`src/rtl/mem_port_arbiter_if.sv`:
```
// mem_port_arbiter_if: bundles the fetch, data and memory handshakes of the port arbiter.
// The slave view belongs to the arbiter. The master view is the surrounding
// pipeline and memory, which drive requests and memory responses.
interface mem_port_arbiter_if;
  // Fetch side
  logic        if_req;
  logic [31:0] if_addr;
  logic [31:0] if_rdata;
  logic        if_valid;
  // Data side
  logic        d_req;
  logic        d_we;
  logic [31:0] d_addr;
  logic [31:0] d_wdata;
  logic [3:0]  d_wstrb;
  logic [31:0] d_rdata;
  logic        d_valid;
  // Memory side
  logic        mem_req;
  logic        mem_we;
  logic [31:0] mem_addr;
  logic [31:0] mem_wdata;
  logic [3:0]  mem_wstrb;
  logic        mem_ready;
  logic        mem_rvalid;
  logic [31:0] mem_rdata;

  modport slave (
    input  if_req, if_addr, d_req, d_we, d_addr, d_wdata, d_wstrb,
    input  mem_ready, mem_rvalid, mem_rdata,
    output if_rdata, if_valid, d_rdata, d_valid,
    output mem_req, mem_we, mem_addr, mem_wdata, mem_wstrb
  );

  modport master (
    output if_req, if_addr, d_req, d_we, d_addr, d_wdata, d_wstrb,
    output mem_ready, mem_rvalid, mem_rdata,
    input  if_rdata, if_valid, d_rdata, d_valid,
    input  mem_req, mem_we, mem_addr, mem_wdata, mem_wstrb
  );
endinterface

```
`src/rtl/mem_port_arbiter.sv`:
```
// mem_port_arbiter: shares the core's single memory port between instruction fetch and
// data access. One transaction in flight, data wins over fetch, all outputs registered.
// Optional fetch starvation guard: define ARB_FETCH_GUARD_EN to compile it in.
module mem_port_arbiter #(
  parameter int unsigned MAX_DATA_RUN = 4
) (
  input logic               clk,
  input logic               rst_n,
  mem_port_arbiter_if.slave bus
);

  typedef enum logic [1:0] {StIdle, StReq, StWait, StResp} state_e;

  state_e      state_q, state_d;
  logic        load_en;
  logic        rsp_en;
  logic        grant_data;
  logic        force_fetch;
  logic        gnt_data_q;
  logic        we_q;
  logic        mem_req_q;
  logic        if_valid_q;
  logic        d_valid_q;
  logic [31:0] addr_q;
  logic [31:0] wdata_q;
  logic [3:0]  wstrb_q;
  logic [31:0] if_rdata_q;
  logic [31:0] d_rdata_q;

  // The run counter is 4 bits wide, so larger limits could never be reached
  if ((MAX_DATA_RUN < 1) || (MAX_DATA_RUN > 15)) begin : g_bad_max_data_run
    $error("MAX_DATA_RUN must be in 1..15");
  end

`ifdef ARB_FETCH_GUARD_EN
  localparam logic [3:0] MaxRun = 4'(MAX_DATA_RUN);

  logic [3:0] run_q;

  assign force_fetch = bus.if_req && (run_q == MaxRun);

  // Count data grants that overtook a waiting fetch; any other grant restarts the run
  always_ff @(posedge clk or negedge rst_n) begin
    if (!rst_n) begin
      run_q <= '0;
    end else if (load_en) begin
      run_q <= (grant_data && bus.if_req) ? run_q + 4'd1 : 4'd0;
    end
  end
`else
  assign force_fetch = 1'b0;
`endif

  // Next-state logic and grant decision; requests are looked at only in idle
  always_comb begin
    state_d    = state_q;
    load_en    = 1'b0;
    grant_data = 1'b0;
    rsp_en     = 1'b0;
    unique case (state_q)
      StIdle: begin
        if (bus.d_req || bus.if_req) begin
          state_d    = StReq;
          load_en    = 1'b1;
          grant_data = bus.d_req && !force_fetch;
        end
      end
      StReq: begin
        if (bus.mem_ready) begin
          state_d = StWait;
        end
      end
      StWait: begin
        if (bus.mem_rvalid) begin
          state_d = StResp;
          rsp_en  = 1'b1;
        end
      end
      StResp: begin
        state_d = StIdle;
      end
      default: begin
        state_d = StIdle;
      end
    endcase
  end

  // State register
  always_ff @(posedge clk or negedge rst_n) begin
    if (!rst_n) begin
      state_q <= StIdle;
    end else begin
      state_q <= state_d;
    end
  end

  // Capture the granted request; reads never carry byte enables
  always_ff @(posedge clk or negedge rst_n) begin
    if (!rst_n) begin
      gnt_data_q <= 1'b0;
      we_q       <= 1'b0;
      addr_q     <= '0;
      wdata_q    <= '0;
      wstrb_q    <= '0;
    end else if (load_en) begin
      gnt_data_q <= grant_data;
      we_q       <= grant_data && bus.d_we;
      addr_q     <= (grant_data ? bus.d_addr : bus.if_addr) & 32'hFFFF_FFFC;
      wdata_q    <= grant_data ? bus.d_wdata : 32'h0;
      wstrb_q    <= (grant_data && bus.d_we) ? bus.d_wstrb : 4'h0;
    end
  end

  // Registered handshake outputs, computed from the upcoming state
  always_ff @(posedge clk or negedge rst_n) begin
    if (!rst_n) begin
      mem_req_q  <= 1'b0;
      if_valid_q <= 1'b0;
      d_valid_q  <= 1'b0;
    end else begin
      mem_req_q  <= (state_d == StReq);
      if_valid_q <= rsp_en && !gnt_data_q;
      d_valid_q  <= rsp_en && gnt_data_q;
    end
  end

  // Read data per side, held until that side's next response
  always_ff @(posedge clk or negedge rst_n) begin
    if (!rst_n) begin
      if_rdata_q <= '0;
      d_rdata_q  <= '0;
    end else if (rsp_en) begin
      if (gnt_data_q) begin
        d_rdata_q <= bus.mem_rdata;
      end else begin
        if_rdata_q <= bus.mem_rdata;
      end
    end
  end

  assign bus.mem_req   = mem_req_q;
  assign bus.mem_we    = we_q;
  assign bus.mem_addr  = addr_q;
  assign bus.mem_wdata = wdata_q;
  assign bus.mem_wstrb = wstrb_q;
  assign bus.if_valid  = if_valid_q;
  assign bus.if_rdata  = if_rdata_q;
  assign bus.d_valid   = d_valid_q;
  assign bus.d_rdata   = d_rdata_q;

endmodule

```
`src/flat_wrapper.sv`:
```
// flat-port wrapper written by rule: the top's interface ports become plain ports
module mem_port_arbiter_flat 
#(
  parameter int unsigned MAX_DATA_RUN = 4
)
  (clk, rst_n, bus_if_req, bus_if_addr, bus_d_req, bus_d_we, bus_d_addr, bus_d_wdata, bus_d_wstrb, bus_mem_ready, bus_mem_rvalid, bus_mem_rdata, bus_if_rdata, bus_if_valid, bus_d_rdata, bus_d_valid, bus_mem_req, bus_mem_we, bus_mem_addr, bus_mem_wdata, bus_mem_wstrb);
  mem_port_arbiter_if bus_i ();
  input logic clk;
  input logic rst_n;
  input wire logic [$bits(bus_i.if_req)-1:0] bus_if_req;
  input wire logic [$bits(bus_i.if_addr)-1:0] bus_if_addr;
  input wire logic [$bits(bus_i.d_req)-1:0] bus_d_req;
  input wire logic [$bits(bus_i.d_we)-1:0] bus_d_we;
  input wire logic [$bits(bus_i.d_addr)-1:0] bus_d_addr;
  input wire logic [$bits(bus_i.d_wdata)-1:0] bus_d_wdata;
  input wire logic [$bits(bus_i.d_wstrb)-1:0] bus_d_wstrb;
  input wire logic [$bits(bus_i.mem_ready)-1:0] bus_mem_ready;
  input wire logic [$bits(bus_i.mem_rvalid)-1:0] bus_mem_rvalid;
  input wire logic [$bits(bus_i.mem_rdata)-1:0] bus_mem_rdata;
  output wire logic [$bits(bus_i.if_rdata)-1:0] bus_if_rdata;
  output wire logic [$bits(bus_i.if_valid)-1:0] bus_if_valid;
  output wire logic [$bits(bus_i.d_rdata)-1:0] bus_d_rdata;
  output wire logic [$bits(bus_i.d_valid)-1:0] bus_d_valid;
  output wire logic [$bits(bus_i.mem_req)-1:0] bus_mem_req;
  output wire logic [$bits(bus_i.mem_we)-1:0] bus_mem_we;
  output wire logic [$bits(bus_i.mem_addr)-1:0] bus_mem_addr;
  output wire logic [$bits(bus_i.mem_wdata)-1:0] bus_mem_wdata;
  output wire logic [$bits(bus_i.mem_wstrb)-1:0] bus_mem_wstrb;
  assign bus_i.if_req = bus_if_req;
  assign bus_i.if_addr = bus_if_addr;
  assign bus_i.d_req = bus_d_req;
  assign bus_i.d_we = bus_d_we;
  assign bus_i.d_addr = bus_d_addr;
  assign bus_i.d_wdata = bus_d_wdata;
  assign bus_i.d_wstrb = bus_d_wstrb;
  assign bus_i.mem_ready = bus_mem_ready;
  assign bus_i.mem_rvalid = bus_mem_rvalid;
  assign bus_i.mem_rdata = bus_mem_rdata;
  assign bus_if_rdata = bus_i.if_rdata;
  assign bus_if_valid = bus_i.if_valid;
  assign bus_d_rdata = bus_i.d_rdata;
  assign bus_d_valid = bus_i.d_valid;
  assign bus_mem_req = bus_i.mem_req;
  assign bus_mem_we = bus_i.mem_we;
  assign bus_mem_addr = bus_i.mem_addr;
  assign bus_mem_wdata = bus_i.mem_wdata;
  assign bus_mem_wstrb = bus_i.mem_wstrb;
  mem_port_arbiter #(.MAX_DATA_RUN(MAX_DATA_RUN)) u_core (.clk(clk), .rst_n(rst_n), .bus(bus_i));
endmodule
```
`config.mk`:
```
export PLATFORM = ihp-sg13g2
export DESIGN_NAME = mem_port_arbiter_flat
export DESIGN_NICKNAME = d
export VERILOG_FILES = /design/src/rtl/mem_port_arbiter_if.sv /design/src/rtl/mem_port_arbiter.sv /design/src/flat_wrapper.sv
export SDC_FILE = /design/constraint.sdc
export NUM_CORES = 1
export LEC_CHECK = 0
export BUFFER_PORTS_ARGS = -buffer_cell sg13g2_buf_2
export CORE_ASPECT_RATIO = 1.5
export CORE_MARGIN = 20
export CORE_UTILIZATION = 44
export CTS_BUF_LIST = sg13g2_buf_16
export DETAILED_ROUTE_END_ITERATION = 6
export PLACE_DENSITY_LB_ADDON = 0.1
export SLEW_MARGIN = 20
export SYNTH_ARGS = -nofsm -noshare
export SYNTH_HDL_FRONTEND = slang
export SYNTH_SLANG_ARGS = --single-unit
```
`constraint.sdc`:
```
create_clock -name clk -period 0.84 [get_ports clk]
set_input_delay 0.042 -clock clk [delete_from_list [all_inputs] [get_ports clk]]
set_output_delay 0.042 -clock clk [all_outputs]
set_load 0.05 [all_outputs]
```
# After elaboration in Yosys (flattened, before gate mapping)
# Index checks and enable logic that the tools add are counted.
[op_classes] n_addsub=0 mul=0 n_div=0 n_lt_le_gt_ge=0 n_eq_ne=4 shifts=0 muxes=13 bitwise=1 n_reduce_logical=8
[ops] operator="32-bit two-way mux" count=2
[ops] operator="2-bit case mux with 4 select lines" count=1
[ops] operator="1-bit two-way mux" count=6
[ops] operator="2-bit two-way mux" count=3
[ops] operator="2-bit by 1-bit == test with 1-bit output (second input constant)" count=2
[ops] operator="2-bit == test (second input constant)" count=2
[ops] operator="4-bit two-way mux" count=1
[ops] operator="2-bit AND reduction" count=2
[ops] operator="1-bit logical AND" count=3
[ops] operator="2-bit logical NOT" count=1
[ops] operator="1-bit logical NOT" count=1
[ops] operator="1-bit logical OR" count=1
[ops] operator="1-bit NOT" count=1
[word_totals] regBits=137 latch_bits=0 ramBits=0 romBits=0 in_bits=139 output_inout_bits=136 wordCells=37 mem_count=0

# Depth between registers and ports, before layout
# Gate-level depths: netlist (run 1).
[logic_depth] depth_word=5 depth_mapped=7 depth_no_buf=3

# Least setup slack after synthesis (run 1)
# Ideal clock, no wire load.
[synth_timing] path_type="register -> register" start="reg u_core.state_q[1]" end="reg u_core.d_rdata_q[10] (netlist: u_core.bus.d_rdata[10])" setup_time_ps=123 arrival_ps=762 required_ps=717 slack_ps=-45 path_stages_with_launch=6 n_path_buf=2 path_cell_list="dfrbpq_1 nand3b_1 nor2_2 buf_8 buf_8 mux2_1"
[synth_between] elab_chain_len=3
[synth_rtl] element="start: declaration" line_no="mem_port_arbiter.sv:14" source="state_e state_q, state_d;"
[synth_rtl] element="start signal: assignment" line_no="mem_port_arbiter.sv:91" source="state_q <= StIdle;"
[synth_rtl] element="start signal: assignment" line_no="mem_port_arbiter.sv:93" source="state_q <= state_d;"
[synth_rtl] element="2-bit == test" line_no="mem_port_arbiter.sv:60" source="unique case (state_q)"
[synth_rtl] element="1-bit two-way mux" line_no="mem_port_arbiter.sv:60"
[synth_rtl] element="2-bit AND reduction (no line)"
[synth_rtl] element="end signal: assignment" line_no="mem_port_arbiter.sv:134" source="d_rdata_q <= bus.mem_rdata;"
[synth_rtl] element="end: declaration" line_no="mem_port_arbiter.sv:28" source="logic [31:0] d_rdata_q;"
# No other way between the ends.
# A chain may end at the register's enable or synchronous reset.

# Worst setup path after layout (run 1)
[layout_timing] start="reg u_core.state_q[0]" end="reg u_core.if_rdata_q[22] (netlist: u_core.bus.if_rdata[22])"
[layout_between] elab_chain_len=3
[layout_rtl] element="2-bit == test" line_no="mem_port_arbiter.sv:60"
[layout_rtl] element="1-bit two-way mux" line_no="mem_port_arbiter.sv:60"
[layout_rtl] element="2-bit AND reduction (no line)"
[layout_rtl] element="end signal: assignment" line_no="mem_port_arbiter.sv:136" source="if_rdata_q <= bus.mem_rdata;"
[layout_rtl] element="end: declaration" line_no="mem_port_arbiter.sv:27" source="logic [31:0] if_rdata_q;"
# No other way between the ends.

==> results by group, run 1 <==
Worst setup path
  – Critical path's slowest cell: dfrbpq_2
  – Setup crit end kind: register
  – Delay of the slowest critical-path stage: approximately 0.18 ns
  – CP cell instances: nand3b_1 -> nor2_2 -> buf_8 -> buf_16 -> mux2_1
  – R2R depth: 5
  – CP Launch Type: register
  – Crit path DAT: around 1.2 ns
  – Worst path required time: 1.00 ns
  – Kind of critical path: reg -> reg
  – Max Fanout on Critical Path: 7

Worst hold path
  – Min-Delay Path Class: in -> reg
  – Hold Path Stages: 3

Synthesis
  – Post-synthesis mux area share: a little over a fifth
  – XOR/XNOR share of the synthesized area: 0%
  – Compound-Gate Fraction of Synth Area: 3.53%
  – Register area share after synthesis: 64.0%
  – Ys Warns: 1
  – Synthesized cell area: ~10,000 µm²
  – Synth cell types: 19
  – Syn_area_per_cell: 25.0 µm²
  – #FFs+latches synth: ~140
  – Synthesized instance count: between 400 and 500
  – Post-synthesis simple-gate area fraction: roughly 4.4%
  – Largest family of logic cells by synthesized area: multiplexers

Detailed routing
  – Via count: roughly 4,800
  – Remaining antenna violation count: 0
  – Initial detailed-routing violation count: 192
  – Drt drc: 0
  – Drt pass-1 iters: 4
  – Routed wire length per instance: between 30 and 40 µm
  – Routed vias/inst: 5.38
  – Final wirelength: approximately 28,000 µm

Global route
  – Gr ovfl total: 0
  – Pin count of the biggest net entering global routing: 17
  – First-pass GRT wire length: between 40,000 and 50,000 µm
  – Total Routing Usage GR: 10.0%
  – Number of global-route vias before repair: 5,415
  – Initial antenna violation count: 0

Die
  – Die H: roughly 230 µm
  – Initial core utilization: 45.0%
  – Die area: approximately 38,000 µm²
  – Core Box Area: about 23,000 µm²
  – FP Rows: 49
  – Width of the chip: 166 µm
  – Tapcell count: 0
  – I/O Pins: 275

Cells and area
  – Final Non-Filler Cells: 890
  – Ratio of cells with drive above 1 in the final layout: 43.7%
  – Fin nets: a little over 1,000
  – Area Overhead vs Synth: 68.8%
  – Final core utilization: 76.0%
  – ANT cells: 0
  – Commonest non-fill, non-tap cell in the layout: buf_2
  – Post-route cell area: approximately 18,000 µm²
  – Most frequent cells in the layout: 285 x buf_2, 135 x dfrbpq_1, 124 x mux2_1, 71 x dlygate4sd3_1, 63 x buf_16

Pwr
  – Pwr Density: 2180 nW/µm²
  – Peak VDD IR: 34.9 mV
  – Pleak: 575 nW

STA
  – Final count of hold timing violations: 0
  – RSZ-0062 raised after global routing: yes
  – Setup_tns: -15.19 ns
  – Max-fanout violation count: 1
  – Max Clock Skew: between 0.007 and 0.008 ns
  – Max Clock Freq: 994 MHz
  – Final worst slack: -0.166 ns
  – Final setup viols: between 100 and 150
  – Relative slew slack: 91.5%
  – Tmin final: around 1 ns
  – Pins Over Slew Limit: 0
  – Final period util: 120%
  – Worst Max-Slew Pin Slew: between 0.2 and 0.25 ns

Status
  – Status: finished with violations
  – Failing checks: max-fanout violations, negative setup slack

Placement
  – GPL Wtd Cong: a little over 0.6
  – Pre-CTS setup slack: -0.171 ns
  – Inst Count DP: approximately 740
  – IO Port Bufs: 268
  – Placed cell area: roughly 13,000 µm²
  – DP Wirelength: between 20,000 and 25,000 µm

Clock network
  – CTS sink cnt: roughly 140
  – H-tree depth: 5
  – Clock Tree Buf Depth: 3
  – Clock Latency Late Sink: 0.28 ns
  – CTS tree: built
  – CTS Root Cell: buf_16
  – Clk pin slew, worst setup/hold paths: 0.02 ns
  – TritonCTS Buffers: 49

Job
  – Max-cap viol count: 0
==> routing by layer <==
| layer | track usage [%] | wire length, µm |
|---|---|---|
| Metal5 | 0 | 0 |
| Metal3 | 16.4 | 13100 |
| Metal4 | 0 | 243 |
| Metal2 | 24.7 | 14900 |
==> power by group <==
part / switching (mW) / internal (mW)
Sequential: 1.10 / 13.1
Clock: 2.85 / 8.47
Combinational: 7.76 / 5.41
Total: 11.7 / 27.0
==> final timing paths <==
| kind | to | slack [ns] | startpoint |
|---|---|---|---|
| min reg2reg | u_core.bus.mem_wdata[14]$_DFFE_PN0P_ | 0.29 | u_core.bus.mem_wdata[14]$_DFFE_PN0P_ |
| max | u_core.bus.if_rdata[22]$_DFFE_PN0P_ | -0.17 | u_core.state_q[0]$_DFF_PN0_ |
| max reg2reg | u_core.bus.if_rdata[22]$_DFFE_PN0P_ | -0.17 | u_core.state_q[0]$_DFF_PN0_ |
| min in group asynchronous | u_core.bus.mem_wdata[12]$_DFFE_PN0P_ | 0.16 | rst_n |
| min | u_core.bus.mem_addr[13]$_DFFE_PN0P_ | 0.04 | bus_d_addr[13] |
| max in group asynchronous | u_core.bus.d_rdata[9]$_DFFE_PN0P_ | 0.38 | rst_n |
==> sequential cells by signal, summed over array words and instances, names as in the netlist <==
signal                cells
u_core.bus.mem_we         1
u_core.bus.mem_req        1
u_core.bus.d_valid        1
u_core.bus.if_rdata      32
u_core.bus.d_rdata       32
u_core.bus.mem_wstrb      4
u_core.bus.if_valid       1
u_core.state_q            2
u_core.bus.mem_addr      30
u_core.bus.mem_wdata     32
u_core.gnt_data_q         1
==> cells by family after synthesis <==
family          count (synthesis)
compound gates                 40
other cells                     1
flops                         137
buf+inv                        68
simple gates                   49
mux                           124
==> cells in the mapped netlist <==
cell,count,area [µm²]
nor2_1,1,7.26
a21o_1,2,25.4
nand3_1,34,308
inv_1,38,207
nand2_1,1,7.26
nand4_1,4,43.5
buf_2,3,27.2
buf_4,3,43.5
buf_1,9,65.3
mux2_1,124,2250
nand3b_1,1,12.7
buf_8,15,354
a21oi_1,1,9.07
o21ai_1,37,336
tielo,1,7.26
dfrbpq_1,137,6710
nor2_2,3,32.7
nor2b_1,3,27.2
nand2b_1,2,18.1
==> worst max-delay path, delay by kind of cell (launching register included) <==
| family | cells | cell delay [ns] |
|---|---|---|
| mux | 1 | 0.16 |
| simple gates | 2 | 0.34 |
| flops | 1 | 0.18 |
| buf+inv | 2 | 0.20 |
==> stage by stage <==
step / total power, mW / hold slack (ns)
2_1_floorplan: 22.0 / 0.139
3_3_place_gp: 25.6 / 0.212
3_5_place_dp: 25.7 / 0.217
4_1_cts: 38.5 / 0.0233
5_1_grt: 39.9 / 0.0199
6_report: 38.7 / 0.0381
==> layout make-up <==
class / count / area [µm²]
fill: 839 / 5580
multi-input combinational: 213 / 3090
timing repair buffer: 441 / 5410
inverter: 38 / 207
sequential: 137 / 6720
clock buffer: 49 / 2220
tie: 2 / 14.5
clock inverter: 10 / 54.4
==> what timing repair did <==
| item | CTS | global route |
|---|---|---|
| pin swaps | 32 | 1 |
| resized for setup | 57 | 7 |
| setup buffers | 17 | 5 |
| setup endpoints to repair | 132 | 135 |
| hold endpoints to repair | 105 | 0 |
| hold buffers | 71 | 0 |
(Power assumes the default switching activity.)
==> run 2, diff against run 1 <==
--- a/config.mk
+++ b/config.mk
@@ -11,7 +11,7 @@
 export CORE_UTILIZATION = 44
 export CTS_BUF_LIST = sg13g2_buf_16
 export DETAILED_ROUTE_END_ITERATION = 6
-export PLACE_DENSITY_LB_ADDON = 0.1
+export PLACE_DENSITY_LB_ADDON = 0.15
 export SLEW_MARGIN = 20
 export SYNTH_ARGS = -nofsm -noshare
 export SYNTH_HDL_FRONTEND = slang
==> run 2 against run 1 <==
Compared with the run above:
- the run still ends with max-fanout violations, negative setup slack unresolved
- clock power is essentially flat
- worst setup slack gained 0.0079 ns
- register-to-register slack is essentially flat
- sequential share of layout area grew 0.29 points
- clock skew grew 0.0012 ns
- final area shrank 0.77%
- final cell count shrank 1.0%
- largest power group unchanged
- critical path depth grew 1
==> results by group, run 2 (synthesized netlist as in run 1, its figures left out) <==
STA
  – Worst Max-Slew Pin Slew: 0.200 ns (-0.0130 ns)
  – Final period util: 119% (-0.94 points)
  – Final count of hold timing violations: 0 (unchanged)
  – Pins Over Slew Limit: 0 (unchanged)
  – Max Clock Freq: 1000 MHz (+0.79%)
  – Fin Hold WS: 0.0263 ns (-0.0119 ns)
  – Final worst slack: -0.158 ns (+0.00788 ns)
  – Final setup viols: 131 (-2.2%)
  – RSZ-0062 raised after global routing: yes
  – Max Clock Skew: 0.00842 ns (+0.00119 ns)
  – Relative slew slack: 92.0% (+0.52 points)
  – Tmin final: 0.998 ns (-0.00788 ns)
  – Max-fanout violation count: 1 (unchanged)

Clock network
  – CTS tree: built
  – Clk pin slew, worst setup/hold paths: 0.02 ns (about the same)
  – Clock Latency Late Sink: 0.29 ns (about the same)
  – CTS sink cnt: 137 (unchanged)
  – CTS Root Cell: buf_16
  – TritonCTS Buffers: 49 (unchanged)
  – Clock Tree Buf Depth: 3 (unchanged)
  – H-tree depth: 5 (unchanged)

Pwr
  – Internal power: 26.6 mW (-1.3%)
  – Gate power share: 33.3% (-0.8 points)
  – Switching share of power: 30.4% (+0.078 points)
  – Pleak: 579 nW (+0.58%)
  – P_sw: 11.6 mW (-0.89%)
  – Pwr Density: 2170 nW/µm² (-0.38%)
  – Peak VDD IR: 31.2 mV (-11%)
  – Register share of total power: 37.1% (+0.4 points)
  – Power share of the clock group: 29.6% (+0.3 points)
  – Pwr Total: 38.2 mW (-1.1%)

Job
  – Max-cap viol count: 0 (unchanged)

Cells and area
  – Fin nets: 1,012 (-0.88%)
  – ANT cells: 0 (unchanged)
  – Most frequent cells in the layout: 285 x buf_2, 135 x dfrbpq_1, 124 x mux2_1, 71 x dlygate4sd3_1, 60 x buf_16
  – Fill count: 868 (+3.5%)
  – Commonest non-fill, non-tap cell in the layout: buf_2
  – Final core utilization: 75.5% (-0.58 points)
  – Post-route cell area: 17,600 µm² (-0.77%)
  – Ratio of cells with drive above 1 in the final layout: 44.0% (+0.33 points)
  – Area Overhead vs Synth: 67.5%

Worst setup path
  – Crit path DAT: 1.16 ns (about the same)
  – Critical path's top delay family: buffers and inverters
  – Delay of the slowest critical-path stage: 0.18 ns (about the same)
  – Setup crit end kind: register
  – Buf/Inv on CP: 3 (+1)
  – CP cell instances: buf_1 -> nor2_2 -> nor2b_2 -> buf_8 -> buf_16 -> mux2_1
  – CP Launch Type: register
  – Max Fanout on Critical Path: 8 (+1)
  – Kind of critical path: reg -> reg
  – Worst path required time: 1.00 ns (about the same)
  – Critical path's slowest cell: dfrbpq_2

Die
  – Die H: 229 µm (unchanged)
  – Core Box Area: 23,300 µm² (unchanged)
  – FP Rows: 49 (unchanged)
  – Tapcell count: 0 (unchanged)
  – Die area: 38,100 µm² (unchanged)
  – I/O Pins: 275 (unchanged)
  – Initial core utilization: 45.0% (unchanged)
  – Width of the chip: 166 µm (unchanged)

Placement
  – IO Port Bufs: 268 (unchanged)
  – DP Wirelength: 20,500 µm (+2.3%)
  – GPL Wtd Cong: 0.625 (+0.71%)
  – Placed cell area: 13,700 µm² (+1.2%)

Global route
  – Metal2 usage: 24.9% (+0.18 points)
  – Initial antenna violation count: 0 (unchanged)
  – Total Routing Usage GR: 9.99% (-0.013 points)
  – Grt Metal4 use: 0.230% (+0.23 points)
  – Number of global-route vias before repair: 5,296 (-2.2%)
  – First-pass GRT wire length: 41,500 µm (-1.5%)
  – Pin count of the biggest net entering global routing: 17 (unchanged)
  – GR Layer Usage Metal3: 16.0% (-0.35 points)
  – Gr ovfl total: 0 (unchanged)
  – GRT busiest layer: Metal2

Detailed routing
  – Routed wire length per instance: 32.1 µm (+1.2%)
  – Drt pass-1 iters: 4 (unchanged)
  – Drt drc: 0 (unchanged)
  – Final wirelength: 28,300 µm (+0.14%)
  – Remaining antenna violation count: 0 (unchanged)
  – Routed vias/inst: 5.40 (+0.45%)
  – Initial detailed-routing violation count: 226 (+18%)
  – Via count: 4,761 (-0.56%)

Status
  – Status: finished with violations
  – Failing checks: max-fanout violations, negative setup slack

Worst hold path
  – Min-Delay Path Class: in -> async
==> run 2: cell types whose count changed in the layout (fill, tap and decap cells not counted), sizes merged <==
cell  before  now
buf      419  410
==> run 2: path summary, 6_finish.rpt <==
check	start	end	slack (ns)	cells past startpoint
worst max-delay path	u_core.state_q[0]$_DFF_PN0_	u_core.bus.mem_addr[2]$_DFFE_PN0P_	-0.16	6
worst min register to register	u_core.bus.mem_wdata[19]$_DFFE_PN0P_	u_core.bus.mem_wdata[19]$_DFFE_PN0P_	0.30	2
max in group asynchronous	rst_n	u_core.bus.mem_addr[29]$_DFFE_PN0P_	0.48	3
min in group clk	bus_d_addr[29]	u_core.bus.mem_addr[29]$_DFFE_PN0P_	0.04	3
worst max register to register	u_core.state_q[0]$_DFF_PN0_	u_core.bus.mem_addr[2]$_DFFE_PN0P_	-0.16	6
worst min-delay path	rst_n	u_core.bus.mem_addr[19]$_DFFE_PN0P_	0.03	1
==> run 2: metrics by stage <==
stage          worst slack (ns)  std cells  TNS, ns
6_report                 -0.158        881   -14.99
5_1_grt                  -0.208        881   -21.10
4_1_cts                  -0.140        879   -12.65
3_5_place_dp             -0.160        742   -13.50
3_3_place_gp             -0.105        742    -9.42
2_1_floorplan           -0.0439        420    -2.21
==> run 2: cell type report <==
type	count	area [µm²]	share of cell area, %
flip-flops and latches	137	6720	38.2
repair buffers	432	5280	30.1
multi-input cells	213	3080	17.5
clock buffers	49	2220	12.6
inverters	38	207	1.18
clock inverters	10	54.4	0.310
tie cells	2	14.5	0.0826
==> run 2: per-layer routing <==
metal / up-vias / routed length [µm]
Metal3: 72 / 12900
Metal4: 0 / 493
Metal1: 2474 / -
Metal2: 2215 / 14800
Metal5: - / 0
==> run 2: power by group through the flow <==
stage	clock (mW)	combinational, mW	sequential, mW
after floorplan	0	3.29	18.8
after global placement	0	11.7	14.1
after detailed placement	0	11.9	14.2
after CTS	11.4	12.5	14.2
after global routing	11.7	13.3	14.4
final	11.3	12.7	14.2
==> run 2: what timing repair did <==
item | 4_1_cts | 5_1_grt
hold endpoints to repair | 104 | 0
resized for setup | 25 | 13
hold buffers | 71 | 0
setup endpoints to repair | 131 | 133
pin swaps | 2 | 7
setup buffers | 7 | 2
==> run 3, diff against run 2 <==
==> constraint.sdc (replaced) <==
create_clock -name clk -period 1 [get_ports clk]
set_input_delay 0.05 -clock clk [delete_from_list [all_inputs] [get_ports clk]]
set_output_delay 0.05 -clock clk [all_outputs]
set_load 0.05 [all_outputs]
==> run 3 against run 2 <==
Compared with the run above:
- the flow still finishes with violations (max-fanout violations, negative setup slack)
- sequential power fell by 16%
- clock skew is 0.0039 ns lower
- combinational power shrank 21%
- global-route usage is 0.50 points lower
- final cell count fell by 0.68%
==> results by group, run 3 (synthesized netlist as in run 1, its figures left out) <==
STA
  – Max-fanout violation count: 1 (unchanged)
  – Max Clock Freq: 996 MHz (-0.65%)
  – Setup_tns: -0.0105 ns (+14.98 ns)
  – Relative slew slack: 90.8% (-1.2 points)
  – Final setup viols: 3 (-98%)
  – Final worst slack: -0.00442 ns (+0.153 ns)
  – Final count of hold timing violations: 0 (unchanged)
  – Tmin final: 1.00 ns (+0.00651 ns)
  – RSZ-0062 raised after global routing: yes
  – Pins Over Slew Limit: 0 (unchanged)
  – Max Clock Skew: 0.00454 ns (-0.00389 ns)
  – Worst Max-Slew Pin Slew: 0.229 ns (+0.0293 ns)
  – Final period util: 100% (-18 points)

Worst setup path
  – Worst path required time: 1.16 ns (+0.16 ns)
  – R2R Path Start: u_core.state_q[0]$_DFF_PN0_
  – Kind of critical path: reg -> reg
  – Setup crit end kind: register
  – R2r setup slk: -0.004 ns (+0.15 ns)
  – Max Fanout on Critical Path: 7 (-1)
  – CP Launch Type: register
  – R2r endpoint: u_core.bus.d_rdata[13]$_DFFE_PN0P_
  – R2R depth: 5 (-1)
  – Crit path DAT: 1.17 ns (about the same)

Clock network
  – CTS Root Cell: buf_16
  – CTS sink cnt: 137 (unchanged)
  – Clock Tree Buf Depth: 3 (unchanged)
  – Clk pin slew, worst setup/hold paths: 0.02 ns (about the same)
  – CTS tree: built
  – TritonCTS Buffers: 49 (unchanged)
  – H-tree depth: 5 (unchanged)
  – Clock Latency Late Sink: 0.28 ns (about the same)

Detailed routing
  – Initial detailed-routing violation count: 145 (-36%)
  – Metal3 wire length: 12,800 µm (-1.3%)
  – Routed wire length per instance: 31.3 µm (-2.3%)
  – Drt pass-1 iters: 4 (unchanged)
  – Detail Route Metal4 WL: 484 µm (-1.8%)
  – Remaining antenna violation count: 0 (unchanged)
  – Drt drc: 0 (unchanged)
  – Final wirelength: 27,400 µm (-3.0%)
  – Routed vias/inst: 5.36 (-0.79%)
  – Via count: 4,691 (-1.5%)
  – Metal2 Routed Length: 14,200 µm (-4.5%)

Cells and area
  – Final core utilization: 73.4% (-2.1 points)
  – Ratio of cells with drive above 1 in the final layout: 41.9% (-2.1 points)
  – ANT cells: 0 (unchanged)
  – Area Overhead vs Synth: 62.9%
  – Most frequent cells in the layout: 282 x buf_2, 135 x dfrbpq_1, 124 x mux2_1, 71 x dlygate4sd3_1, 54 x buf_16
  – Fin nets: 1,007 (-0.49%)
  – Commonest non-fill, non-tap cell in the layout: buf_2
  – Post-route cell area: 17,100 µm² (-2.7%)
  – Final Non-Filler Cells: 875 (-0.68%)

Global route
  – Initial antenna violation count: 0 (unchanged)
  – Number of global-route vias before repair: 5,193 (-1.9%)
  – Gr ovfl total: 0 (unchanged)
  – Total Routing Usage GR: 9.49% (-0.50 points)
  – First-pass GRT wire length: 39,800 µm (-4.2%)
  – Pin count of the biggest net entering global routing: 17 (unchanged)

Pwr
  – Pwr Density: 1840 nW/µm² (-16%)
  – Gate power share: 32.0% (-1.3 points)
  – Register share of total power: 37.8% (+0.7 points)
  – P_sw: 9.56 mW (-18%)
  – Switching share of power: 30.5% (+0.092 points)
  – Power share of the clock group: 30.2% (+0.6 points)
  – Pleak: 593 nW (+2.5%)
  – Peak VDD IR: 36.6 mV (+17%)
  – Internal power: 21.8 mW (-18%)

Placement
  – IO Port Bufs: 268 (unchanged)
  – GPL Wtd Cong: 0.624 (about the same)
  – Inst Count DP: 734 (-1.1%)
  – Placed cell area: 13,300 µm² (-2.8%)
  – DP Wirelength: 19,900 µm (-3.2%)
  – Pre-CTS setup slack: -0.0456 ns (+0.114 ns)

Die
  – I/O Pins: 275 (unchanged)
  – Width of the chip: 166 µm (unchanged)
  – Tapcell count: 0 (unchanged)
  – FP Rows: 49 (unchanged)
  – Die area: 38,100 µm² (unchanged)
  – Core Box Area: 23,300 µm² (unchanged)
  – Initial core utilization: 45.0% (unchanged)
  – Die H: 229 µm (unchanged)

Worst hold path
  – Min-Delay Path Class: in -> reg
  – Min-delay src: bus_d_addr[23]
  – Hold Path Stages: 3
  – WHS Endpoint: u_core.bus.mem_addr[23]$_DFFE_PN0P_

Status
  – Failing checks: max-fanout violations, negative setup slack
  – Status: finished with violations

Job
  – Max-cap viol count: 0 (unchanged)
-- run 3: cell type report --
class | count | area [µm²]
Clock buffer | 49 | 2220
Clock inverter | 9 | 49.0
Fill cell | 883 | 6200
Inverter | 38 | 207
Multi-Input combinational cell | 213 | 3080
Sequential cell | 137 | 6720
Tie cell | 2 | 14.5
Timing Repair Buffer | 427 | 4810
-- run 3: per-layer routing --
| metal | up-vias | global-route usage (%) | share of wire [%] |
|---|---|---|---|
| Metal4 | 0 | 0 | 1.8 |
| Metal1 | 2462 | - | - |
| Metal5 | - | 0 | 0 |
| Metal3 | 70 | 15.7 | 47 |
| Metal2 | 2159 | 23.2 | 52 |
-- run 3: timing repair --
item,CTS,global route
endpoints found under the setup margin,52,85
hold buffers,71,0
resized for setup,7,29
setup buffers,5,7
cloned,0,0
hold endpoints to repair,104,0
pin swaps,2,2
-- run 3: how the worst max path moves through the flow --
stage / from / cells after the start / end / slack, ns
floorplan: u_core.state_q[1]$_DFF_PN0_ / 5 / u_core.bus.d_rdata[10]$_DFFE_PN0P_ / 0.12
global placement: u_core.state_q[0]$_DFF_PN0_ / 5 / u_core.bus.d_rdata[9]$_DFFE_PN0P_ / -0.01
detailed placement: u_core.state_q[0]$_DFF_PN0_ / 5 / u_core.bus.d_rdata[9]$_DFFE_PN0P_ / -0.05
CTS: u_core.state_q[0]$_DFF_PN0_ / 5 / u_core.bus.d_rdata[23]$_DFFE_PN0P_ / -0.02
global route: u_core.state_q[0]$_DFF_PN0_ / 5 / u_core.bus.d_rdata[12]$_DFFE_PN0P_ / -0.07
finish: u_core.state_q[0]$_DFF_PN0_ / 5 / u_core.bus.d_rdata[13]$_DFFE_PN0P_ / -0.004
-- run 3: power by group through the flow --
stage	sequential, mW	clock (mW)	combinational, mW
6_report	11.9	9.49	10.0
5_1_grt	12.1	9.79	10.5
4_1_cts	11.9	9.52	9.79
3_5_place_dp	11.9	0	9.54
3_3_place_gp	11.8	0	9.46
2_1_floorplan	15.7	0	2.64
-- run 3: worst max-delay path, stage by stage (launching register included) --
cell and delay (ns):
dfrbpq_2 0.17, nand3b_1 0.17, nor2_2 0.16, buf_8 0.13, buf_2 0.09, mux2_1 0.16
-- run 3: metrics by stage --
stage	power, mW	hold WS [ns]
finish	31.4	0.0494
global route	32.4	0.0301
CTS	31.2	0.0278
detailed placement	21.4	0.224
global placement	21.3	0.222
floorplan	18.4	0.147
